### src/rtl/id_ex_stage_if.sv
// ID/EX stage bundle: decoded instruction from ID, forwarding taps
// from EX/MEM and MEM/WB, and operands/control presented to EX.
interface id_ex_stage_if #(
  parameter int WORD_WIDTH = 32,
  parameter int REG_ADDR_W = 5
);
  logic                  stall;
  logic                  flush;
  logic                  id_valid;
  logic [WORD_WIDTH-1:0] rs_data;
  logic [WORD_WIDTH-1:0] rt_data;
  logic [WORD_WIDTH-1:0] imm;
  logic [REG_ADDR_W-1:0] rs_addr;
  logic [REG_ADDR_W-1:0] rt_addr;
  logic [REG_ADDR_W-1:0] rd_addr;
  logic [4:0]            shamt;
  logic [5:0]            funct;
  logic [1:0]            alu_op;
  logic                  alu_src;
  logic                  reg_dst;
  logic                  reg_write_in;
  logic                  mem_read_in;
  logic                  mem_write_in;
  logic                  mem_to_reg_in;
  logic                  exmem_reg_write;
  logic [REG_ADDR_W-1:0] exmem_rd;
  logic [WORD_WIDTH-1:0] exmem_result;
  logic                  memwb_reg_write;
  logic [REG_ADDR_W-1:0] memwb_rd;
  logic [WORD_WIDTH-1:0] memwb_result;
  logic [WORD_WIDTH-1:0] a_operand;
  logic [WORD_WIDTH-1:0] b_operand;
  logic [4:0]            sa;
  logic [3:0]            alu_opcode;
  logic [WORD_WIDTH-1:0] store_data;
  logic [REG_ADDR_W-1:0] dest_addr;
  logic                  ex_valid;
  logic                  reg_write;
  logic                  mem_read;
  logic                  mem_write;
  logic                  mem_to_reg;

  modport master (
    output stall, flush, id_valid,
    output rs_data, rt_data, imm,
    output rs_addr, rt_addr, rd_addr,
    output shamt, funct, alu_op,
    output alu_src, reg_dst,
    output reg_write_in, mem_read_in,
    output mem_write_in, mem_to_reg_in,
    output exmem_reg_write, exmem_rd,
    output exmem_result,
    output memwb_reg_write, memwb_rd,
    output memwb_result,
    input  a_operand, b_operand, sa,
    input  alu_opcode, store_data,
    input  dest_addr, ex_valid,
    input  reg_write, mem_read,
    input  mem_write, mem_to_reg
  );

  modport slave (
    input  stall, flush, id_valid,
    input  rs_data, rt_data, imm,
    input  rs_addr, rt_addr, rd_addr,
    input  shamt, funct, alu_op,
    input  alu_src, reg_dst,
    input  reg_write_in, mem_read_in,
    input  mem_write_in, mem_to_reg_in,
    input  exmem_reg_write, exmem_rd,
    input  exmem_result,
    input  memwb_reg_write, memwb_rd,
    input  memwb_result,
    output a_operand, b_operand, sa,
    output alu_opcode, store_data,
    output dest_addr, ex_valid,
    output reg_write, mem_read,
    output mem_write, mem_to_reg
  );
endinterface

### src/rtl/id_ex_stage.sv
// ID/EX pipeline register with ALU opcode decode and
// EX/MEM, MEM/WB operand forwarding.
module id_ex_stage #(
  parameter int WORD_WIDTH = 32,
  parameter int REG_ADDR_W = 5
) (
  input logic          clk,
  input logic          reset,
  id_ex_stage_if.slave bus
);
  typedef struct packed {
    logic                  valid;
    logic [WORD_WIDTH-1:0] rs_data;
    logic [WORD_WIDTH-1:0] rt_data;
    logic [WORD_WIDTH-1:0] imm;
    logic [REG_ADDR_W-1:0] rs;
    logic [REG_ADDR_W-1:0] rt;
    logic [REG_ADDR_W-1:0] dest;
    logic [4:0]            sa;
    logic [3:0]            op;
    logic                  alu_src;
    logic                  reg_write;
    logic                  mem_read;
    logic                  mem_write;
    logic                  mem_to_reg;
  } ex_t;

  ex_t st_q, st_d;
  logic [3:0] op_dec;
  logic ex_rs_hit, ex_rt_hit;
  logic wb_rs_hit, wb_rt_hit;
  logic [WORD_WIDTH-1:0] rs_fwd, rt_fwd;

  always_comb begin
    op_dec = 4'b1111;
    unique case (bus.alu_op)
      2'b00: op_dec = 4'b0010;
      2'b01: op_dec = 4'b0110;
      2'b11: op_dec = 4'b0001;
      2'b10: begin
        case (bus.funct)
          6'b100100: op_dec = 4'b0000;
          6'b100101: op_dec = 4'b0001;
          6'b100000,
          6'b100001: op_dec = 4'b0010;
          6'b100110: op_dec = 4'b0011;
          6'b000000: op_dec = 4'b0100;
          6'b100010,
          6'b100011: op_dec = 4'b0110;
          6'b101010: op_dec = 4'b0111;
          6'b100111: op_dec = 4'b1100;
          default:   op_dec = 4'b1111;
        endcase
      end
    endcase
  end

  // Register 0 is hard-wired; never forward into it.
  assign ex_rs_hit = bus.exmem_reg_write
                  && (bus.exmem_rd != '0)
                  && (bus.exmem_rd == st_q.rs);
  assign ex_rt_hit = bus.exmem_reg_write
                  && (bus.exmem_rd != '0)
                  && (bus.exmem_rd == st_q.rt);
  assign wb_rs_hit = bus.memwb_reg_write
                  && (bus.memwb_rd != '0)
                  && (bus.memwb_rd == st_q.rs);
  assign wb_rt_hit = bus.memwb_reg_write
                  && (bus.memwb_rd != '0)
                  && (bus.memwb_rd == st_q.rt);

  assign rs_fwd = ex_rs_hit ? bus.exmem_result
                : wb_rs_hit ? bus.memwb_result
                : st_q.rs_data;
  assign rt_fwd = ex_rt_hit ? bus.exmem_result
                : wb_rt_hit ? bus.memwb_result
                : st_q.rt_data;

  always_comb begin
    st_d = st_q;
    if (bus.flush) begin
      st_d    = '0;
      st_d.op = 4'b0010;
    end else if (bus.stall) begin
      // Absorb writebacks so a long stall cannot lose them.
      if (wb_rs_hit) st_d.rs_data = bus.memwb_result;
      if (wb_rt_hit) st_d.rt_data = bus.memwb_result;
    end else if (!bus.id_valid) begin
      st_d    = '0;
      st_d.op = 4'b0010;
    end else begin
      st_d.valid      = 1'b1;
      st_d.rs_data    = bus.rs_data;
      st_d.rt_data    = bus.rt_data;
      st_d.imm        = bus.imm;
      st_d.rs         = bus.rs_addr;
      st_d.rt         = bus.rt_addr;
      st_d.dest       = bus.reg_dst ? bus.rd_addr
                                    : bus.rt_addr;
      st_d.sa         = bus.shamt;
      st_d.op         = op_dec;
      st_d.alu_src    = bus.alu_src;
      st_d.reg_write  = bus.reg_write_in;
      st_d.mem_read   = bus.mem_read_in;
      st_d.mem_write  = bus.mem_write_in;
      st_d.mem_to_reg = bus.mem_to_reg_in;
    end
  end

  always_ff @(posedge clk or posedge reset) begin
    if (reset) begin
      st_q    <= '0;
      st_q.op <= 4'b0010;
    end else begin
      st_q <= st_d;
    end
  end

  assign bus.a_operand  = rs_fwd;
  assign bus.b_operand  = st_q.alu_src ? st_q.imm : rt_fwd;
  assign bus.store_data = rt_fwd;
  assign bus.sa         = st_q.sa;
  assign bus.alu_opcode = st_q.op;
  assign bus.dest_addr  = st_q.dest;
  assign bus.ex_valid   = st_q.valid;
  assign bus.reg_write  = st_q.reg_write;
  assign bus.mem_read   = st_q.mem_read;
  assign bus.mem_write  = st_q.mem_write;
  assign bus.mem_to_reg = st_q.mem_to_reg;
endmodule

### src/flat_wrapper.sv
// flat-port wrapper written by rule: the top's interface ports become plain ports
module id_ex_stage_flat 
#(
  parameter int WORD_WIDTH = 32,
  parameter int REG_ADDR_W = 5
)
  (clk, reset, bus_stall, bus_flush, bus_id_valid, bus_rs_data, bus_rt_data, bus_imm, bus_rs_addr, bus_rt_addr, bus_rd_addr, bus_shamt, bus_funct, bus_alu_op, bus_alu_src, bus_reg_dst, bus_reg_write_in, bus_mem_read_in, bus_mem_write_in, bus_mem_to_reg_in, bus_exmem_reg_write, bus_exmem_rd, bus_exmem_result, bus_memwb_reg_write, bus_memwb_rd, bus_memwb_result, bus_a_operand, bus_b_operand, bus_sa, bus_alu_opcode, bus_store_data, bus_dest_addr, bus_ex_valid, bus_reg_write, bus_mem_read, bus_mem_write, bus_mem_to_reg);
  id_ex_stage_if #(.WORD_WIDTH(WORD_WIDTH), .REG_ADDR_W(REG_ADDR_W)) bus_i ();
  input logic clk;
  input logic reset;
  input wire logic [$bits(bus_i.stall)-1:0] bus_stall;
  input wire logic [$bits(bus_i.flush)-1:0] bus_flush;
  input wire logic [$bits(bus_i.id_valid)-1:0] bus_id_valid;
  input wire logic [$bits(bus_i.rs_data)-1:0] bus_rs_data;
  input wire logic [$bits(bus_i.rt_data)-1:0] bus_rt_data;
  input wire logic [$bits(bus_i.imm)-1:0] bus_imm;
  input wire logic [$bits(bus_i.rs_addr)-1:0] bus_rs_addr;
  input wire logic [$bits(bus_i.rt_addr)-1:0] bus_rt_addr;
  input wire logic [$bits(bus_i.rd_addr)-1:0] bus_rd_addr;
  input wire logic [$bits(bus_i.shamt)-1:0] bus_shamt;
  input wire logic [$bits(bus_i.funct)-1:0] bus_funct;
  input wire logic [$bits(bus_i.alu_op)-1:0] bus_alu_op;
  input wire logic [$bits(bus_i.alu_src)-1:0] bus_alu_src;
  input wire logic [$bits(bus_i.reg_dst)-1:0] bus_reg_dst;
  input wire logic [$bits(bus_i.reg_write_in)-1:0] bus_reg_write_in;
  input wire logic [$bits(bus_i.mem_read_in)-1:0] bus_mem_read_in;
  input wire logic [$bits(bus_i.mem_write_in)-1:0] bus_mem_write_in;
  input wire logic [$bits(bus_i.mem_to_reg_in)-1:0] bus_mem_to_reg_in;
  input wire logic [$bits(bus_i.exmem_reg_write)-1:0] bus_exmem_reg_write;
  input wire logic [$bits(bus_i.exmem_rd)-1:0] bus_exmem_rd;
  input wire logic [$bits(bus_i.exmem_result)-1:0] bus_exmem_result;
  input wire logic [$bits(bus_i.memwb_reg_write)-1:0] bus_memwb_reg_write;
  input wire logic [$bits(bus_i.memwb_rd)-1:0] bus_memwb_rd;
  input wire logic [$bits(bus_i.memwb_result)-1:0] bus_memwb_result;
  output wire logic [$bits(bus_i.a_operand)-1:0] bus_a_operand;
  output wire logic [$bits(bus_i.b_operand)-1:0] bus_b_operand;
  output wire logic [$bits(bus_i.sa)-1:0] bus_sa;
  output wire logic [$bits(bus_i.alu_opcode)-1:0] bus_alu_opcode;
  output wire logic [$bits(bus_i.store_data)-1:0] bus_store_data;
  output wire logic [$bits(bus_i.dest_addr)-1:0] bus_dest_addr;
  output wire logic [$bits(bus_i.ex_valid)-1:0] bus_ex_valid;
  output wire logic [$bits(bus_i.reg_write)-1:0] bus_reg_write;
  output wire logic [$bits(bus_i.mem_read)-1:0] bus_mem_read;
  output wire logic [$bits(bus_i.mem_write)-1:0] bus_mem_write;
  output wire logic [$bits(bus_i.mem_to_reg)-1:0] bus_mem_to_reg;
  assign bus_i.stall = bus_stall;
  assign bus_i.flush = bus_flush;
  assign bus_i.id_valid = bus_id_valid;
  assign bus_i.rs_data = bus_rs_data;
  assign bus_i.rt_data = bus_rt_data;
  assign bus_i.imm = bus_imm;
  assign bus_i.rs_addr = bus_rs_addr;
  assign bus_i.rt_addr = bus_rt_addr;
  assign bus_i.rd_addr = bus_rd_addr;
  assign bus_i.shamt = bus_shamt;
  assign bus_i.funct = bus_funct;
  assign bus_i.alu_op = bus_alu_op;
  assign bus_i.alu_src = bus_alu_src;
  assign bus_i.reg_dst = bus_reg_dst;
  assign bus_i.reg_write_in = bus_reg_write_in;
  assign bus_i.mem_read_in = bus_mem_read_in;
  assign bus_i.mem_write_in = bus_mem_write_in;
  assign bus_i.mem_to_reg_in = bus_mem_to_reg_in;
  assign bus_i.exmem_reg_write = bus_exmem_reg_write;
  assign bus_i.exmem_rd = bus_exmem_rd;
  assign bus_i.exmem_result = bus_exmem_result;
  assign bus_i.memwb_reg_write = bus_memwb_reg_write;
  assign bus_i.memwb_rd = bus_memwb_rd;
  assign bus_i.memwb_result = bus_memwb_result;
  assign bus_a_operand = bus_i.a_operand;
  assign bus_b_operand = bus_i.b_operand;
  assign bus_sa = bus_i.sa;
  assign bus_alu_opcode = bus_i.alu_opcode;
  assign bus_store_data = bus_i.store_data;
  assign bus_dest_addr = bus_i.dest_addr;
  assign bus_ex_valid = bus_i.ex_valid;
  assign bus_reg_write = bus_i.reg_write;
  assign bus_mem_read = bus_i.mem_read;
  assign bus_mem_write = bus_i.mem_write;
  assign bus_mem_to_reg = bus_i.mem_to_reg;
  id_ex_stage #(.WORD_WIDTH(WORD_WIDTH), .REG_ADDR_W(REG_ADDR_W)) u_core (.clk(clk), .reset(reset), .bus(bus_i));
endmodule
### config.mk
export PLATFORM = asap7
export DESIGN_NAME = id_ex_stage_flat
export DESIGN_NICKNAME = d
export VERILOG_FILES = /design/src/rtl/id_ex_stage_if.sv /design/src/rtl/id_ex_stage.sv /design/src/flat_wrapper.sv
export SDC_FILE = /design/constraint.sdc
export NUM_CORES = 1
export LEC_CHECK = 0
export ABC_AREA = 0
export BUFFER_PORTS_ARGS = -buffer_cell BUFx3_ASAP7_75t_R
export CAP_MARGIN = 0
export CORE_ASPECT_RATIO = 1.75
export CORE_UTILIZATION = 47
export CORNER = TC
export DETAILED_ROUTE_END_ITERATION = 8
export PLACE_DENSITY = 0.81
export REMOVE_ABC_BUFFERS = 1
export SLEW_MARGIN = 10
export SYNTH_ARGS = -nofsm -noshare
export SYNTH_HDL_FRONTEND = slang
export SYNTH_SLANG_ARGS = --single-unit
### constraint.sdc
# times in ps, capacitances in fF
create_clock -name clk -period 648 [get_ports clk]
set_input_delay 162 -clock clk [delete_from_list [all_inputs] [get_ports clk]]
set_output_delay 162 -clock clk [all_outputs]
set_load 10 [all_outputs]
# Yosys cells after proc, flatten, opt, wreduce, memory -nomap -nowiden
# Cells that the tools add are included.
dict set report word_totals {
  ram_bits 0
  output_inout_bits 115
  n_memories 0
  rom_bits 0
  latchBits 0
  in_bits 211
  register_bits 126
  wordCells 56
}
dict set report op_classes {
  add_sub_neg 0
  order_cmp 0
  reduce_logical 12
  n_shift 0
  n_mux 13
  eq_ne 17
  n_bitwise 0
  div_mod_pow 0
  mul 0
}
# op count
set op_table {}
lappend op_table {{126-bit 2-to-1 mux} 2}
lappend op_table {{32-bit 2-to-1 mux} 5}
lappend op_table {{64-bit 2-to-1 mux} 1}
lappend op_table {{61-bit 2-to-1 mux} 1}
lappend op_table {{6-bit == test (second input constant)} 9}
lappend op_table {{4-bit one-hot mux with 8 select lines} 1}
lappend op_table {{5-bit == test} 4}
lappend op_table {{4-bit one-hot mux with 4 select lines} 1}
lappend op_table {{5-bit nonzero test} 2}
lappend op_table {{1-bit logical AND} 6}
lappend op_table {{6-bit logical NOT} 1}
lappend op_table {{5-bit 2-to-1 mux} 1}
lappend op_table {{2-bit == test (second input constant)} 2}
lappend op_table {{2-bit OR reduction} 2}
lappend op_table {{2-bit by 1-bit == test with 1-bit output (second input constant)} 1}
lappend op_table {{2-bit logical NOT} 1}
lappend op_table {{2-bit by 1-bit != test with 1-bit output (second input constant)} 1}
lappend op_table {{1-bit 2-to-1 mux} 1}

# Depth between registers and ports, before layout
# Gate-level depths: netlist (run 1).
dict set report logic_depth {
  word_depth 7
  depth_mapped 7
  mapped_depth_nobuf 5
}

# Least setup slack after synthesis (run 1)
# Ideal clock, no wire load.
dict set report synth_path {
  kind {input-to-output}
  start {in bus_exmem_rd[4]}
  end {out bus_b_operand[21]}
  stages 6
  arrival_ps 413.3
  setup_slack_ps 72.7
  path_buffers 1
  required_time_ps 486.0
  cell_sequence {XNOR2x1 -> OR5x2 -> NOR2x2 -> BUFx12f -> OA31x2 -> AO21x2}
}
dict set report synth_via {
  elab_chain_cells 5
  word_cells_on_any_way 6
  cone_classes {1 x eq/ne; 2 x mux; 3 x reduce/logical}
}
# item line
set synth_lines {}
lappend synth_lines {{from (decl)} flat_wrapper.sv:30} ;# input wire logic [$bits(bus_i.exmem_rd)-1:0] bus_exmem_rd;
lappend synth_lines {{5-bit nonzero test} id_ex_stage.sv:63} ;# && (bus.exmem_rd != '0)
lappend synth_lines {{1-bit logical AND} id_ex_stage.sv:63}
lappend synth_lines {{1-bit logical AND (*)} id_ex_stage.sv:64} ;# && (bus.exmem_rd == st_q.rt);
lappend synth_lines {{32-bit 2-to-1 mux (*)} id_ex_stage.sv:75} ;# assign rt_fwd = ex_rt_hit ? bus.exmem_result
lappend synth_lines {{net bus_store_data[21]} flat_wrapper.sv:39} ;# output wire logic [$bits(bus_i.store_data)-1:0] bus_store_data;
lappend synth_lines {{32-bit 2-to-1 mux (*)} id_ex_stage.sv:120} ;# assign bus.b_operand = st_q.alu_src ? st_q.imm : rt_fwd;
lappend synth_lines {{to (decl)} flat_wrapper.sv:36} ;# output wire logic [$bits(bus_i.b_operand)-1:0] bus_b_operand;
# Mark *: on every way through the listed nets, which the timed path passes. The rest lies on a longest branch.

# Final worst setup path (run 1)
dict set report layout_path {
  start {in bus_memwb_rd[4]}
  end {out bus_b_operand[22]}
}
dict set report layout_via {
  elab_chain_cells 6
  word_cells_on_any_way 7
  cone_classes {1 x eq/ne; 3 x mux; 3 x reduce/logical}
}
# item line
set layout_lines {}
lappend layout_lines {{from (decl)} flat_wrapper.sv:33} ;# input wire logic [$bits(bus_i.memwb_rd)-1:0] bus_memwb_rd;
lappend layout_lines {{5-bit nonzero test} id_ex_stage.sv:69} ;# && (bus.memwb_rd != '0)
lappend layout_lines {{1-bit logical AND} id_ex_stage.sv:69}
lappend layout_lines {{1-bit logical AND (*)} id_ex_stage.sv:70} ;# && (bus.memwb_rd == st_q.rt);
lappend layout_lines {{32-bit 2-to-1 mux (*)} id_ex_stage.sv:76} ;# : wb_rt_hit ? bus.memwb_result
lappend layout_lines {{32-bit 2-to-1 mux (*)} id_ex_stage.sv:75}
lappend layout_lines {{32-bit 2-to-1 mux (*)} id_ex_stage.sv:120}
# Mark *: on every way between the ends. The rest lies on a longest branch, timed or not.

==> results.md, run 1 <==
* Status: finished, final reports clean
* Final worst slack at 17.2 ps
* Post-placement cell count at 1441
* Max Slew Vio Count at 0
* Htree depth at 4
* HP Start: u_core.bus.alu_opcode[1]
* Total power at 0.000597 W
* Top-level I/O count at 326
* Layout Skew at 5.08 ps
* Post-synthesis register bit count at 126
* Most frequent CP cell: BUFx3
* Share of the synthesized area in the top cell type at 0.390
* Min Hold Slack at 58.7 ps
* Clk sinks at 126
* Final Util at 0.626
* Worst r2r dst: u_core.st_q[66]
* CTS tree: built
* CP Launch Type: input port
* Clk slew on worst S/H paths at 15 ps
* Buf/Inv on CP at 3
* Synth Area per Inst at 0.135 um2
* DRT iter0 DRCs at 364
* CP max stage delay at 53 ps
* Core Box Area at 256 um2
* GPL Wtd Cong at 0.562
* Max-cap viol count at 0
* Root buffer cell: BUFx4
* Worst setup EP type: output pin
* Endpoints failing setup at 0
* Register-to-Register Setup Slack at 330 ps
* Die Wd at 14.2 um
* DRT Wirelength at 3790 um
* Cell taking the most area after synthesis: DFFASRHQNx1
* Sequential area share after synthesis at 0.390
* DR WL/cell at 2.58 um
* Warnings, synthesis at 1
* Hold Buf Count CTS at 0
* Pre-CTS worst setup slack at 51.6 ps
* Peak supply drop at 1.64 mV
* Worst path required time at 486 ps
* Synth cell count leaders: INVx1 (136), DFFASRHQNx1 (126), AO32x1 (118)
* Mapped Area at 123 um2
* F_max at 1590 MHz
* P&R area growth vs syn at 30.6%
* Cell row count at 78
* CP Class: input port to output pin
* First-pass GRT wire length at 5570 um
* Detail Route Antenna Nets at 0
* Pin count of the biggest net entering global routing at 118
* Postcts setup bufs at 0
* Hold Crit Depth at 1
* CTS max path bufs at 2
* Die area at 332 um2
* Largest cells by area after synthesis: DFFASRHQNx1 (39%), AO32x1 (11%), OA21x2 (6.1%)
* Remaining DRCs at 0
* CP max FO at 64
* Diodes inserted at 0
* Static leakage at 138 nW
* DP Wirelength at 2700 um
* Max_slew headroom at 0.318
* Share of cells above drive strength 1 at 0.445
* WP data arrival at 469 ps
* Top-count cell post-synth: INVx1
* Worst slew pin tran at 218 ps
* Cell breakdown of the critical path: BUFx3 > OR5x1 > AND2x2 > BUFx6f > AND4x2 > OA31x2 > AO21x2 > BUFx3
* Drt pass-1 iters at 5
* Fin crit share at 0.973
* Min-delay worst type: flip-flop to flip-flop
* IO buf count at 325
* RSZ-0062 raised after global routing: false
* Reg with most FFs: u_core.st_q
* Async S/R FF share, synth at 1.00
* Slowest-stage cell, CP: OR5x1
* Clock Latency Late Sink at 85 ps
* Synth cell types at 34
* Sink of the worst hold path: u_core.bus.alu_opcode[1]
* Vias in the first global route at 10400
* Nets at 1515
* PD cells at 3730 nW/um2
* Post_cts resized at 0
* Reg2reg start: u_core.st_q[23]
* Ys flop type: DFFASRHQNx1
* Gate Count Post-Synth at 911
* Grt total ovfl at 0
* Critical path origin: bus_memwb_rd[4]
* Max FFs per register at 107
* Family with the most delay on the worst path: simple AND/OR/NAND/NOR gates
* Via count at 11000
* R2R cell count at 6
* Chip height at 23.4 um
* Total CTS buffers at 17
* Hold Fails Final Rpt at 0
* Initial core utilization at 0.479
* GR Util All Layers at 0.137
* Minimum clock period at 631 ps
* DR vias/cell at 7.44
* Post-Layout Cell Count at 1473
kinds of logic (layout without fill, tap and decap cells):
logic type | count (synthesis) | in the layout | share of synthesized area
and+or+nand+nor | 214 | 214 | 0.162
DFF | 126 | 126 | 0.390
other | 1 | 126 | 0.000357
AOI/OAI and AO/OA | 311 | 311 | 0.298
xor gates and xnor gates | 20 | 20 | 0.0271
buffers and inverters | 239 | 520 | 0.124
cell usage in the layout, fill, tap and decap left out, drive strengths merged, types with 28 or more instances in the layout:
master and instances:
BUF 377, INV 143, DFFASRHQN 126, TIEHI 126
AO32 118, AO21 83, OA21 73, OR3 63
NOR2 37, AND3 32, OA31 32, AND4 32
OR2 28
how the worst max path moves through the flow:
stage / end / cells past startpoint
finish: bus_b_operand[22] / 8
CTS: bus_b_operand[25] / 8
floorplan: u_core.bus.alu_opcode[2] / 3
detailed placement: bus_b_operand[1] / 8
global placement: bus_b_operand[22] / 8
global route: bus_b_operand[5] / 8
worst reg2reg max path, delay by kind of cell, from the launching register on:
kind            cells  stage delay [ps]
compound gates      2               79
xor+xnor            1               38
buf+inv             1               32
flops               1               79
simple gates        2               83
routing by layer:
layer / wire, um / GRT usage / vias up
M7: 0 / 0 / -
M6: 0 / 0 / 0
M5: 320 / 0.0733 / 2
M4: 545 / 0.0535 / 218
M3: 1880 / 0.291 / 1076
M2: 1050 / 0.254 / 5741
M1: - / - / 3918
area by class of cell:
class | instances | area [um2]
tie | 126 | 5.51
clock inverter | 7 | 0.554
sequential | 126 | 47.8
clock buffer | 25 | 4.78
multi-input combinational | 545 | 59.6
fill | 1358 | 95.7
timing repair buffer | 352 | 31.4
inverter | 136 | 5.99
tap | 156 | 4.55
where the power goes:
| group | switching (W) | internal, W |
|---|---|---|
| registers | 0.00000482 | 0.000151 |
| clock network | 0.0000988 | 0.000155 |
| logic | 0.000112 | 0.0000754 |
per-stage QoR:
step | cell area [um2] | setup TNS [ps]
after floorplan | 119 | -14393
after global placement | 155 | 0
after detailed placement | 155 | 0
after CTS | 160 | 0
after global routing | 160 | 0
final | 160 | 0
Note: power is estimated with default switching activity, not from simulation.
==> run 2, diff against run 1 <==
--- a/config.mk
+++ b/config.mk
@@ -9,10 +9,11 @@
 export BUFFER_PORTS_ARGS = -buffer_cell BUFx3_ASAP7_75t_R
 export CAP_MARGIN = 0
 export CORE_ASPECT_RATIO = 1.75
-export CORE_UTILIZATION = 47
+export CORE_UTILIZATION = 53
 export CORNER = TC
+export CTS_BUF_LIST = BUFx2_ASAP7_75t_R BUFx4_ASAP7_75t_R BUFx8_ASAP7_75t_R
 export DETAILED_ROUTE_END_ITERATION = 8
-export PLACE_DENSITY = 0.81
+export PLACE_DENSITY = 0.9
 export REMOVE_ABC_BUFFERS = 1
 export SLEW_MARGIN = 10
 export SYNTH_ARGS = -nofsm -noshare
==> constraint.sdc (replaced) <==
# times in ps, capacitances in fF
create_clock -name clk -period 591 [get_ports clk]
set_input_delay 147.75 -clock clk [delete_from_list [all_inputs] [get_ports clk]]
set_output_delay 147.75 -clock clk [all_outputs]
set_load 10 [all_outputs]
==> run 2 against run 1 <==
Against the previous run: combinational power is 9.6% higher; critical path depth stayed put; die area is 10% lower; setup slack better by 1.6 ps; clock power is 11% lower; final area is 0.86% lower; clock skew is 0.16 ps higher; cell count is 0.68% lower; hold slack better by 1.1 ps; register-to-register slack worse by 54 ps; first-iteration DRC count is 21% lower; clock-buffer cell count is 1 lower.
==> results.md, run 2 (synthesized netlist as in run 1, its figures left out) <==
* Hold Crit Depth at 1
* Worst slew pin tran at 241 ps
* R2R cell count at 6
* Grt total ovfl at 0
* Total power at 0.000601 W
* Static leakage at 136 nW
* M3 global-route usage at 0.322
* HP Start: u_core.bus.alu_opcode[1]
* Nets at 1514
* CTS tree: built
* DRT iter0 DRCs at 286
* Worst setup EP type: output pin
* Htree depth at 4
* Clk sinks at 126
* Detail Route Antenna Nets at 0
* Postcts setup bufs at 0
* Worst path required time at 443 ps
* F_max at 1750 MHz
* Endpoints failing setup at 0
* Remaining DRCs at 0
* Core Box Area at 229 um2
* Cell row count at 74
* Reg with most FFs: u_core.st_q
* Top-level I/O count at 326
* GR Layer Usage M2 at 0.272
* Via count at 11100
* Max_slew headroom at 0.247
* CP max stage delay at 55 ps
* Chip height at 22.1 um
* Root buffer cell: BUFx4
* Min-delay worst type: flip-flop to flip-flop
* Family with the most delay on the worst path: simple AND/OR/NAND/NOR gates
* CP Class: input port to output pin
* Post-placement cell count at 1432
* Max Slew Vio Count at 0
* DRT Wirelength at 3690 um
* Vias in the first global route at 10500
* Min Hold Slack at 59.8 ps
* Share of cells above drive strength 1 at 0.444
* Cell breakdown of the critical path: BUFx3 > OR5x1 > NAND2x2 > BUFx3 > OR3x1 > OA31x2 > AO21x2 > BUFx3
* Hold Buf Count CTS at 0
* CP max FO at 31
* Final Util at 0.694
* Layout Skew at 5.25 ps
* GR Util All Layers at 0.149
* Fin crit share at 0.968
* Peak supply drop at 1.48 mV
* DR WL/cell at 2.52 um
* Worst r2r dst: u_core.st_q[108]
* GPL Wtd Cong at 0.568
* M4 Usage GRT at 0.0574
* Sink of the worst hold path: u_core.bus.alu_opcode[1]
* First-pass GRT wire length at 5510 um
* Pin count of the biggest net entering global routing at 94
* Most frequent cells in the layout: BUFx3 (343), INVx1 (134), DFFASRHQNx1 (126), TIEHIx1 (126), AO32x1 (118)
* Minimum clock period at 572 ps
* Post_cts resized at 0
* Max-cap viol count at 0
* DR vias/cell at 7.62
* Diodes inserted at 0
* Top Usage Layer GRT: M3
* Clock Latency Late Sink at 81 ps
* IO buf count at 325
* Slowest-stage cell, CP: OR5x1
* Status: finished, final reports clean
* CP Launch Type: input port
* Most common cell after layout, fill and taps aside: BUFx3
* Die Wd at 13.5 um
* Reg2reg start: u_core.st_q[28]
* Clk slew on worst S/H paths at 15 ps
* P&R area growth vs syn at 29.5%
* CTS max path bufs at 2
* Post-Layout Cell Count at 1463
* Total CTS buffers at 17
* Register-to-Register Setup Slack at 276 ps
* Drt pass-1 iters at 4
* WP data arrival at 424 ps
* DP Wirelength at 2660 um
* Initial core utilization at 0.536
* Max FFs per register at 107
* Fillcell total at 1091
* Die area at 299 um2
* Most frequent CP cell: BUFx3
* RSZ-0062 raised after global routing: false
* Buf/Inv on CP at 3
* Hold Fails Final Rpt at 0
* PD cells at 3790 nW/um2
-- run 2: cell count changes in the layout (fill, tap and decap cells not counted), sizes merged --
cell  before  now
BUF      377  375
-- run 2: final cells by class --
type	count	area, um2	share of cell area
clock buffers	24	3.92	0.0247
multi-input cells	545	59.6	0.376
repair buffers	351	31.2	0.197
clock inverters	7	0.423	0.00266
well taps	148	4.32	0.0272
tie cells	126	5.51	0.0347
inverters	136	5.99	0.0377
flip-flops and latches	126	47.8	0.301
-- run 2: metrics by stage --
| step | area (um2) | TNS (ps) | worst slack [ps] |
|---|---|---|---|
| floorplan | 119 | -22017 | -152 |
| global placement | 154 | 0 | 29.7 |
| detailed placement | 154 | 0 | 25.6 |
| CTS | 159 | 0 | 20.0 |
| global route | 159 | 0 | 9.66 |
| finish | 159 | 0 | 18.9 |
-- run 2: worst reg2reg max path, stage by stage, from the launching register on --
cell and delay, ps:
DFFASRHQNx1 73, XOR2x2 41, AND5x1 53, BUFx3 40, AND3x1 41, AO21x1 20
AO32x1 27
-- run 2: per-layer routing --
metal  vias to the layer above  wire length [um]  part of all wire
M6                           2                 0                 0
M5                           2               312             0.085
M1                        3915                 -                 -
M2                        5792               922              0.25
M3                        1194              1910              0.52
M4                         242               543              0.15
M7                           -                 0                 0
-- run 2: power by group --
group,internal (W),switching [W],leakage [nW]
sequential,0.000166,0.00000496,18.6
clock,0.000128,0.0000960,5.65
combinational,0.0000828,0.000123,112
total,0.000377,0.000224,136
-- run 2: worst max-delay path by stage --
stage	cells after the start	endpoint	slack, ps	start
finish	8	bus_b_operand[3]	19	bus_exmem_rd[0]
global route	7	bus_b_operand[15]	10	u_core.st_q[23]
CTS	7	bus_b_operand[12]	20	u_core.st_q[23]
detailed placement	8	bus_b_operand[12]	26	bus_exmem_rd[4]
global placement	8	bus_b_operand[3]	30	bus_exmem_rd[0]
floorplan	3	u_core.bus.alu_opcode[2]	-152	bus_flush
==> run 3, diff against run 2 <==
--- a/config.mk
+++ b/config.mk
@@ -8,7 +8,6 @@
 export ABC_AREA = 0
 export BUFFER_PORTS_ARGS = -buffer_cell BUFx3_ASAP7_75t_R
 export CAP_MARGIN = 0
-export CORE_ASPECT_RATIO = 1.75
 export CORE_UTILIZATION = 53
 export CORNER = TC
 export CTS_BUF_LIST = BUFx2_ASAP7_75t_R BUFx4_ASAP7_75t_R BUFx8_ASAP7_75t_R
==> run 3 against run 2 <==
Against the previous run: power up 0.52%; largest power group unchanged; setup slack improved by 0.42 ps; sequential cell count unchanged.
==> results.md, run 3 (synthesized netlist as in run 1, its figures left out) <==
* Via count at 11100
* Clk sinks at 126
* WP data arrival at 424 ps
* Layout Skew at 5.93 ps
* Fillcell total at 1153
* Fin crit share at 0.967
* CP max stage delay at 78 ps
* DRT Wirelength at 3550 um
* Min Hold Slack at 59.5 ps
* Endpoints failing setup at 0
* DRT iter0 DRCs at 296
* Clk slew on worst S/H paths at 19 ps
* Vias in the first global route at 10300
* F_max at 1750 MHz
* CTS tree: built
* Drt pass-1 iters at 4
* Hold Fails Final Rpt at 0
* Diodes inserted at 0
* DP Wirelength at 2470 um
* Remaining DRCs at 0
* Total CTS buffers at 17
* Most frequent CP cell: BUFx3
* Root buffer cell: BUFx4
* Grt total ovfl at 0
* Post_cts resized at 0
* Area of the multi-input gates at 59.6 um2
* Status: finished, final reports clean
* Die area at 296 um2
* Hold Buf Count CTS at 0
* Detail Route Antenna Nets at 0
* Reg with most FFs: u_core.st_q
* Max-cap viol count at 0
* First-pass GRT wire length at 5420 um
* Slowest-stage cell, CP: DFFASRHQNx1
* CP Class: flip-flop to output pin
* Worst slew pin tran at 272 ps
* P&R area growth vs syn at 29.2%
* Postcts setup bufs at 0
* Most common cell after layout, fill and taps aside: BUFx3
* Chip height at 17.2 um
* IO buf count at 325
* Post-Layout Cell Count at 1426
* Share of cells above drive strength 1 at 0.444
* Most frequent cells in the layout: BUFx3 (340), INVx1 (134), DFFASRHQNx1 (126), TIEHIx1 (126), AO32x1 (118)
* DR WL/cell at 2.49 um
* Peak supply drop at 1.88 mV
* FF+latch area at 47.8 um2
* Top-level I/O count at 326
* Nets at 1512
* Pin count of the biggest net entering global routing at 118
* CP Launch Type: flip-flop
* Worst setup EP type: output pin
* Family with the most delay on the worst path: simple AND/OR/NAND/NOR gates
* GPL Wtd Cong at 0.566
* Worst path required time at 443 ps
* Clock Latency Late Sink at 79 ps
* Minimum clock period at 572 ps
* Core Box Area at 229 um2
* PD cells at 3820 nW/um2
* Cell breakdown of the critical path: XNOR2x1 > OR5x2 > BUFx3 > OR3x1 > OA31x2 > AO21x2 > BUFx3
* Htree depth at 4
* Post-placement cell count at 1394
* Static leakage at 136 nW
* Cell row count at 56
* Max FFs per register at 107
* CP max FO at 19
* Buf/Inv on CP at 2
* Max Slew Vio Count at 0
* Initial core utilization at 0.534
* GR Util All Layers at 0.142
* Min-delay worst type: flip-flop to flip-flop
* Max_slew headroom at 0.150
* Die Wd at 17.2 um
* CTS max path bufs at 2
* RSZ-0062 raised after global routing: false
* DR vias/cell at 7.76
==> run 3: changes by cell type in the layout (fill, tap and decap cells not counted), sizes merged <==
| cell | delta |
|---|---|
| BUF | -8 |
| CKINVDC | +3 |
| INV | +4 |
==> run 3: final cells by class <==
| type | count | share of cell area |
|---|---|---|
| clock buffers | 18 | 0.0194 |
| clock inverters | 14 | 0.0122 |
| inverters | 136 | 0.0378 |
| multi-input cells | 545 | 0.377 |
| flip-flops and latches | 126 | 0.302 |
| well taps | 112 | 0.0206 |
| tie cells | 126 | 0.0348 |
| repair buffers | 349 | 0.197 |
==> run 3: power by group <==
group	leakage, nW	internal, W	total (W)	switching, W
combinational	112	0.0000830	0.000206	0.000123
sequential	18.6	0.000165	0.000170	0.00000499
clock	5.76	0.000112	0.000228	0.000116
==> run 3: layer usage <==
metal | up-vias | GRT usage | wire length, um
M1 | 3915 | - | -
M2 | 5764 | 0.311 | 1060
M3 | 1188 | 0.269 | 1640
M4 | 197 | 0.0745 | 677
M5 | 0 | 0.0471 | 177
M6 | 0 | 0 | 0
M7 | - | 0 | 0
==> run 3: path summary, 6_finish.rpt <==
kind	endpoint	cells after the start	slack, ps	from
setup reg to reg	u_core.st_q[96]	6	269	u_core.st_q[28]
hold / removal	u_core.bus.alu_opcode[1]	1	60	u_core.bus.alu_opcode[1]
min in group asynchronous	u_core.st_q[122]	2	98	reset
max in group asynchronous	u_core.st_q[75]	3	342	reset
setup / recovery	bus_b_operand[2]	7	19	u_core.st_q[23]
hold reg to reg	u_core.bus.alu_opcode[1]	1	60	u_core.bus.alu_opcode[1]
==> run 3: stage by stage <==
| stage | worst slack (ps) | power [W] | utilization | instance area, um2 | TNS [ps] |
|---|---|---|---|---|---|
| global placement | 31.7 | 0.000376 | 0.668 | 153 | 0 |
| global route | 9.20 | 0.000620 | 0.690 | 158 | 0 |
| floorplan | -152 | 0.000302 | - | 119 | -22017 |
| CTS | 24.7 | 0.000604 | 0.690 | 158 | 0 |
| detailed placement | 28.6 | 0.000378 | 0.668 | 153 | 0 |
| finish | 19.3 | 0.000604 | 0.690 | 158 | 0 |
==> run 3: worst register-to-register path: cells and delay by family (launching register included) <==
kind	cells	stage delay, ps
simple gates	2	93
flops	1	75
compound gates	2	47
buf+inv	1	44
xor+xnor	1	42
